--- src/rtl/pio_debounce_irq_if.sv ---
// Avalon-MM slave bus of the debounced PIO together with its interrupt line to the CPU.
interface pio_debounce_irq_if;
  logic        chipselect;
  logic [2:0]  address;
  logic        write_n;
  logic [31:0] writedata;
  logic [31:0] readdata;
  logic        irq;

  modport master (
    output chipselect, address, write_n, writedata,
    input  readdata, irq
  );

  modport slave (
    input  chipselect, address, write_n, writedata,
    output readdata, irq
  );
endinterface

--- src/rtl/pio_debounce_irq.sv ---
// WIDTH-channel debounced input PIO: two-flop synchroniser, run-time programmable counter
// debounce, per-channel rise/fall edge select, write-1-to-clear edge capture and masked IRQ.
module pio_debounce_irq #(
  parameter int                    WIDTH      = 2,
  parameter int                    CNT_W      = 16,
  parameter logic [CNT_W-1:0]      DEB_RESET  = CNT_W'(50000),
  parameter logic [WIDTH-1:0]      INIT_LEVEL = {WIDTH{1'b1}},
  parameter logic [WIDTH-1:0]      RISE_RESET = {WIDTH{1'b0}},
  parameter logic [WIDTH-1:0]      FALL_RESET = {WIDTH{1'b1}}
) (
  input  logic                  clk,
  input  logic                  reset_n,
  pio_debounce_irq_if.slave     bus,
  input  logic [WIDTH-1:0]      in_port
);

  typedef enum logic [2:0] {
    A_DATA  = 3'd0,
    A_RAW   = 3'd1,
    A_MASK  = 3'd2,
    A_CAPT  = 3'd3,
    A_RISE  = 3'd4,
    A_FALL  = 3'd5,
    A_LIMIT = 3'd6,
    A_NONE  = 3'd7
  } reg_addr_e;

  logic [WIDTH-1:0] sync1, sync2;
  logic [WIDTH-1:0] db, dbq;
  logic [CNT_W-1:0] cnt [WIDTH];

  logic [WIDTH-1:0] irq_mask, edge_cap, rise_en, fall_en;
  logic [CNT_W-1:0] deb_limit;
  logic [31:0]      readdata_q, rd_next;

  logic             wr;
  reg_addr_e        addr;
  logic [WIDTH-1:0] ev, clr_mask;

  // Only the low WIDTH/CNT_W bits of writedata are meaningful; the rest are deliberately dropped.
  logic unused_wdata;
  assign unused_wdata = ^bus.writedata;

  assign wr   = bus.chipselect & ~bus.write_n;
  assign addr = reg_addr_e'(bus.address);

  // Synchroniser and debounce. A channel's counter measures how long the synchronised
  // input has disagreed with the debounced level; once it reaches the limit, db follows.
  always_ff @(posedge clk or negedge reset_n) begin
    if (!reset_n) begin
      sync1 <= INIT_LEVEL;
      sync2 <= INIT_LEVEL;
      db    <= INIT_LEVEL;
      dbq   <= INIT_LEVEL;
      // NOTE: the counters are a handful of flops, not a RAM, so resetting them is cheap and required.
      for (int i = 0; i < WIDTH; i++) cnt[i] <= '0;
    end else begin
      // NOTE: non-blocking assignments so every flop samples pre-edge values, like real hardware.
      sync1 <= in_port;
      sync2 <= sync1;
      dbq   <= db;
      for (int i = 0; i < WIDTH; i++) begin
        if (sync2[i] == db[i]) begin
          cnt[i] <= '0;
        end else if (cnt[i] >= deb_limit) begin
          db[i]  <= sync2[i];
          cnt[i] <= '0;
        end else if (cnt[i] != {CNT_W{1'b1}}) begin
          cnt[i] <= cnt[i] + CNT_W'(1);
        end
      end
    end
  end

  assign ev       = (db & ~dbq & rise_en) | (~db & dbq & fall_en);
  assign clr_mask = (wr && addr == A_CAPT) ? bus.writedata[WIDTH-1:0] : '0;

  // Read mux: registered every cycle regardless of chipselect.
  always_comb begin
    // NOTE: default first so no path through the case leaves rd_next unassigned (no latch).
    rd_next = '0;
    unique case (addr)
      A_DATA:  rd_next[WIDTH-1:0] = db;
      A_RAW:   rd_next[WIDTH-1:0] = sync2;
      A_MASK:  rd_next[WIDTH-1:0] = irq_mask;
      A_CAPT:  rd_next[WIDTH-1:0] = edge_cap;
      A_RISE:  rd_next[WIDTH-1:0] = rise_en;
      A_FALL:  rd_next[WIDTH-1:0] = fall_en;
      A_LIMIT: rd_next[CNT_W-1:0] = deb_limit;
      A_NONE:  rd_next = '0;
    endcase
  end

  always_ff @(posedge clk or negedge reset_n) begin
    if (!reset_n) begin
      irq_mask   <= '0;
      edge_cap   <= '0;
      rise_en    <= RISE_RESET;
      fall_en    <= FALL_RESET;
      deb_limit  <= DEB_RESET;
      readdata_q <= '0;
    end else begin
      readdata_q <= rd_next;
      // A new event wins over a same-cycle clear so it is never lost.
      edge_cap   <= (edge_cap & ~clr_mask) | ev;
      if (wr) begin
        case (addr)
          A_MASK:  irq_mask  <= bus.writedata[WIDTH-1:0];
          A_RISE:  rise_en   <= bus.writedata[WIDTH-1:0];
          A_FALL:  fall_en   <= bus.writedata[WIDTH-1:0];
          A_LIMIT: deb_limit <= bus.writedata[CNT_W-1:0];
          default: ;
        endcase
      end
    end
  end

  assign bus.readdata = readdata_q;
  assign bus.irq      = |(edge_cap & irq_mask);

endmodule

--- src/flat_wrapper.sv ---
// flat-port wrapper written by rule: the top's interface ports become plain ports
module pio_debounce_irq_flat 
#(
  parameter int                    WIDTH      = 2,
  parameter int                    CNT_W      = 16,
  parameter logic [CNT_W-1:0]      DEB_RESET  = CNT_W'(50000),
  parameter logic [WIDTH-1:0]      INIT_LEVEL = {WIDTH{1'b1}},
  parameter logic [WIDTH-1:0]      RISE_RESET = {WIDTH{1'b0}},
  parameter logic [WIDTH-1:0]      FALL_RESET = {WIDTH{1'b1}}
)
  (clk, reset_n, in_port, bus_chipselect, bus_address, bus_write_n, bus_writedata, bus_readdata, bus_irq);
  pio_debounce_irq_if bus_i ();
  input  logic clk;
  input  logic reset_n;
  input  logic [WIDTH-1:0] in_port;
  input wire logic [$bits(bus_i.chipselect)-1:0] bus_chipselect;
  input wire logic [$bits(bus_i.address)-1:0] bus_address;
  input wire logic [$bits(bus_i.write_n)-1:0] bus_write_n;
  input wire logic [$bits(bus_i.writedata)-1:0] bus_writedata;
  output wire logic [$bits(bus_i.readdata)-1:0] bus_readdata;
  output wire logic [$bits(bus_i.irq)-1:0] bus_irq;
  assign bus_i.chipselect = bus_chipselect;
  assign bus_i.address = bus_address;
  assign bus_i.write_n = bus_write_n;
  assign bus_i.writedata = bus_writedata;
  assign bus_readdata = bus_i.readdata;
  assign bus_irq = bus_i.irq;
  pio_debounce_irq #(.WIDTH(WIDTH), .CNT_W(CNT_W), .DEB_RESET(DEB_RESET), .INIT_LEVEL(INIT_LEVEL), .RISE_RESET(RISE_RESET), .FALL_RESET(FALL_RESET)) u_core (.clk(clk), .reset_n(reset_n), .bus(bus_i), .in_port(in_port));
endmodule
--- config.mk ---
export PLATFORM = asap7
export DESIGN_NAME = pio_debounce_irq_flat
export DESIGN_NICKNAME = d
export VERILOG_FILES = /design/src/rtl/pio_debounce_irq_if.sv /design/src/rtl/pio_debounce_irq.sv /design/src/flat_wrapper.sv
export SDC_FILE = /design/constraint.sdc
export NUM_CORES = 1
export LEC_CHECK = 0
export BUFFER_PORTS_ARGS = -buffer_cell BUFx2_ASAP7_75t_R
export CAP_MARGIN = 40
export CORE_ASPECT_RATIO = 1.25
export CORE_MARGIN = 1
export CORE_UTILIZATION = 41
export CORNER = TC
export CTS_BUF_LIST = BUFx8_ASAP7_75t_R
export CTS_CLUSTER_DIAMETER = 20
export CTS_CLUSTER_SIZE = 40
export DETAILED_ROUTE_END_ITERATION = 16
export GPL_TIMING_DRIVEN = 0
export MAX_ROUTING_LAYER = M5
export PLACE_DENSITY = 0.63
export SYNTH_ARGS = -nofsm -noshare
export SYNTH_HDL_FRONTEND = slang
export SYNTH_SLANG_ARGS = --single-unit
--- constraint.sdc ---
# times in ps, capacitances in fF
create_clock -name clk -period 430 [get_ports clk]
set_input_delay 43 -clock clk [delete_from_list [all_inputs] [get_ports clk]]
set_output_delay 43 -clock clk [all_outputs]
set_load 1 [all_outputs]
==> results.md <==
- The clock reaches the later pin of the worst-skew pair after 54 ps.
- Buffers added to address setup during post-CTS repair amount to 0.
- Summed over all nets, the switching power comes to 0.000157 W.
- The clock network fraction of total power is 32.5%.
- Routability-driven placement finished with a final weighted congestion of 0.599.
- TritonCTS built the clock tree.
- The fmax is 2650 MHz.
- The uppermost signal routing layer after detailed routing is M5.
- The endpoint identified for the worst register-to-register timing path is u_core.cnt[12].
- The root buffer selected by CTS is BUFx8_ASAP7_75t_R.
- The core footprint is 153 um2.
- The count of warnings emitted by yosys is 1.
- The worst hold path belongs to the class in2async.
- Net switching is 31.9% of the power.
- The I/O pin total is 74.
- The first detailed-routing pass ran for 3 iterations.
- The area of the die is 211 um2.
- The DRC violation count after routing is 0.
- The capturing element type of the critical path is a flip-flop.
- The via count of the first global-routing pass is 3984.
- In this run, CTS created clock tree buffers numbering 9.
- The final critical-path share of the clock period is 87.6%.
- The biggest area contributor in the post-synthesis netlist is DFFASRHQNx1_ASAP7_75t_R.
- The initial utilization of the core area, before any placement, comes to 41.9%.
- The HPWL after detailed placement is 932 um.
- The worst clock skew is 3.16 ps.
- The final sum of negative setup slack is 0 ps.
- The cell leakage power is 52.0 nW.
- The routed design uses 75 um of M4 wire.
- The number of vias per cell after detailed routing is 6.30.
- The sum of M3 wire segment lengths after detailed routing is 638 um.
- The design draws 0.000493 W.
- The minimum clock period is 377 ps.
- Setup repair after global routing left no endpoint under its margin.
- The mapped netlist covers 64.1 um2.
- The tool flagged a number of max-cap violations equal to 0.
- Ranked by flip-flop count, first place goes to u_core.cnt.
- On the critical path, the stage with the largest delay is an instance of DFFASRHQNx1_ASAP7_75t_R.
- The remaining max-slew budget at the tightest pin is 57.9%.
- The post-synthesis cell count is 439.
- The first global-routing pass estimated 1960 um of wire.
- The area fraction of the dominant cell type after synthesis is 47.3%.
- The relative contribution of combinational cells to total power is 26.9%.
- The layout overhead on the synthesized area is 19.7%.
- The detailed-route via count is 4351.
- The critical path data arrival time is 411 ps.
- The number of max-slew violations in the final report is 0.
- The detail route stage leaves a number of antenna-violating nets equal to 0.
- After the first detailed-routing iteration, the DRC count stood at 88.
- In this run the tool buffered the top-level ports with 40 buffer cells.
- In this run, synthesis produced a sequential element count of 80.
- The clock sink count is 80.
- Summed over all layers, the routed wires come to 1240 um.
- The height of the die is 16.0 um.
- The design internal power is 0.000336 W.
- The critical path in this run is classified as reg2reg.
- The maximum clock path buffer count is 2.
- The fraction of power consumed by sequential logic is 40.6%.
- In the final design database the tool counted 628 nets.
- The total count of hold-check failures in the final report is 0.
- The depth of the worst register-to-register path is 7.
- The run finished with clean final reports.
- The total routing resource utilization after global routing is 9.45%.
- The clock-pin slew reported for the worst setup and hold paths after clock tree synthesis is 16 ps.
- The critical path goes through XNOR2x2 > OA211x2 > OA211x2 > AO221x1 > AOI211x1 > BUFx6f > AND4x1.
- For the pin with the worst max-slew slack, the measured transition is 135 ps.
- IR analysis of the VDD net gives a maximum drop of 3.57 mV.
- The layout has 820 filler cells.
- The H-tree generated during clock tree synthesis spans 3 levels.
- The worst-path maximum fanout is 10.
- The endpoint required time on the critical path is 465 ps.
- The areal power density over the cells is 6420 nW/um2.
- The register with the most flip-flops in the layout has 32 of them.
- The distinct cell type count of the synthesized netlist is 35.
- The startpoint identified for the worst register-to-register timing path is u_core.deb_limit[6].
- In this design, the critical path's most frequently occurring cell is OA211x2_ASAP7_75t_R.
- The synthesized area divided by synthesized cell count is 0.146 um2.
- Summed over all layers, the global routing overflow is 0.
- The total setup violations reported at the end of the flow is 0.
- The launching element type of the critical path is a flip-flop.
- In this run the horizontal extent of the chip is 13.2 um.
- Of the cells placed in the final design, the portion with a size suffix greater than 1 is 29.2%.
- The cts-stage hold buffer count is 2.
- The number of gates resized after CTS was 0.
- For flop-to-flop paths, the worst setup slack is 53 ps.
- For this run, the slowest stage of the critical path takes 84 ps.
- Sorting the synthesized cells by area gives the leading types as DFFASRHQNx1_ASAP7_75t_R (47%), XNOR2x2_ASAP7_75t_R (6.0%), NOR2x1_ASAP7_75t_R (4.2%).
- After floorplanning, the core was divided into 51 placement rows.
- The library cells used most frequently in the layout, excluding fill and tap cells, are DFFASRHQNx1_ASAP7_75t_R (80), TIEHIx1_ASAP7_75t_R (80), BUFx2_ASAP7_75t_R (74).
- The M2 wire length is 485 um.
- After detailed routing, the average wire length per cell comes to 1.79 um.
- Summing the sequential cell areas from Yosys gives 47.3% of the chip area.
- The maximum number of pins on one net before global-route repair is 44.
- The total inserted antenna cells is 0.
-- area by class of cell --
class                      instances  area (um2)  share of cell area, %
clock inverter                     2       0.102                  0.133
multi-input combinational        260        28.2                   36.8
tie                               96        4.20                   5.47
timing repair buffer              43        3.51                   4.58
tap                              102        2.97                   3.88
clock buffer                      11        1.92                   2.51
inverter                          59        2.58                   3.36
sequential                        80        30.3                   39.5
buffer                            38        2.90                   3.78
-- cell usage after synthesis (all sizes together) --
library cell,instances
AO21,23
TIELO,1
OA211,15
DFFASRHQN,80
NAND3,1
OA21,11
BUF,38
AO22,8
AOI22,2
MAJ,3
AO221,1
AND4,23
OR5,2
XNOR2,27
NAND2,26
OA22,5
AOI221,1
AND3,13
OAI22,4
OR3,20
OR4,9
AOI211,1
AND2,10
OAI21,12
AO222,2
AND5,2
INV,59
NOR2,31
OR2,4
TIEHI,1
XOR2,4
-- power by group through the flow --
stage               registers, W  clock network (W)  logic [W]
floorplan               0.000199                  0   0.000107
global placement        0.000204                  0   0.000129
detailed placement      0.000204                  0   0.000132
CTS                     0.000200           0.000162   0.000132
global route            0.000202           0.000168   0.000139
finish                  0.000200           0.000160   0.000132
-- metrics by stage --
stage	cell area [um2]	std cells	hold WS (ps)	util, %	worst slack (ps)
finish	76.7	691	5.81	50.1	53.2
detailed placement	74.6	676	47.1	48.7	50.9
global route	76.7	691	4.27	50.1	44.4
CTS	76.7	691	5.23	50.1	51.7
floorplan	68.2	533	16.3	-	78.8
global placement	74.1	675	46.7	48.4	55.0
-- cells by family after synthesis --
| logic type | share of synthesized area [%] |
|---|---|
| AO/OA/AOI/OAI | 15.3 |
| flip-flops | 47.3 |
| XOR/XNOR | 7.82 |
| adder cells (fa/ha/maj) | 0.614 |
| buffers and inverters | 8.55 |
| other | 0.136 |
| AND/OR/NAND/NOR | 20.3 |
-- metal layers --
metal  GRT usage (%)  vias to the layer above
M7                 -                        -
M1                 -                     1657
M3              15.1                      200
M5              2.71                        0
M6                 -                        0
M2              16.0                     2457
M4              1.64                       37
-- worst max-delay path, delay by kind of cell, from the launching register on --
kind,cells,cell delay [ps]
AOI/OAI and AO/OA,4,157
xor gates and xnor gates,1,46
buffers and inverters,1,37
DFF,1,84
and+or+nand+nor,1,31
-- how the worst max path moves through the flow --
stage / slack (ps) / from / cells after the start / endpoint
5_1_grt: 44 / u_core.deb_limit[6] / 7 / u_core.cnt[12]
6_report: 53 / u_core.deb_limit[6] / 7 / u_core.cnt[12]
3_5_place_dp: 51 / u_core.deb_limit[6] / 7 / u_core.cnt[12]
2_1_floorplan: 79 / u_core.cnt[1] / 7 / u_core.cnt[15]
4_1_cts: 52 / u_core.deb_limit[6] / 7 / u_core.cnt[12]
3_3_place_gp: 55 / u_core.deb_limit[6] / 7 / u_core.cnt[12]
No activity file was read; power rests on OpenSTA's default activity.
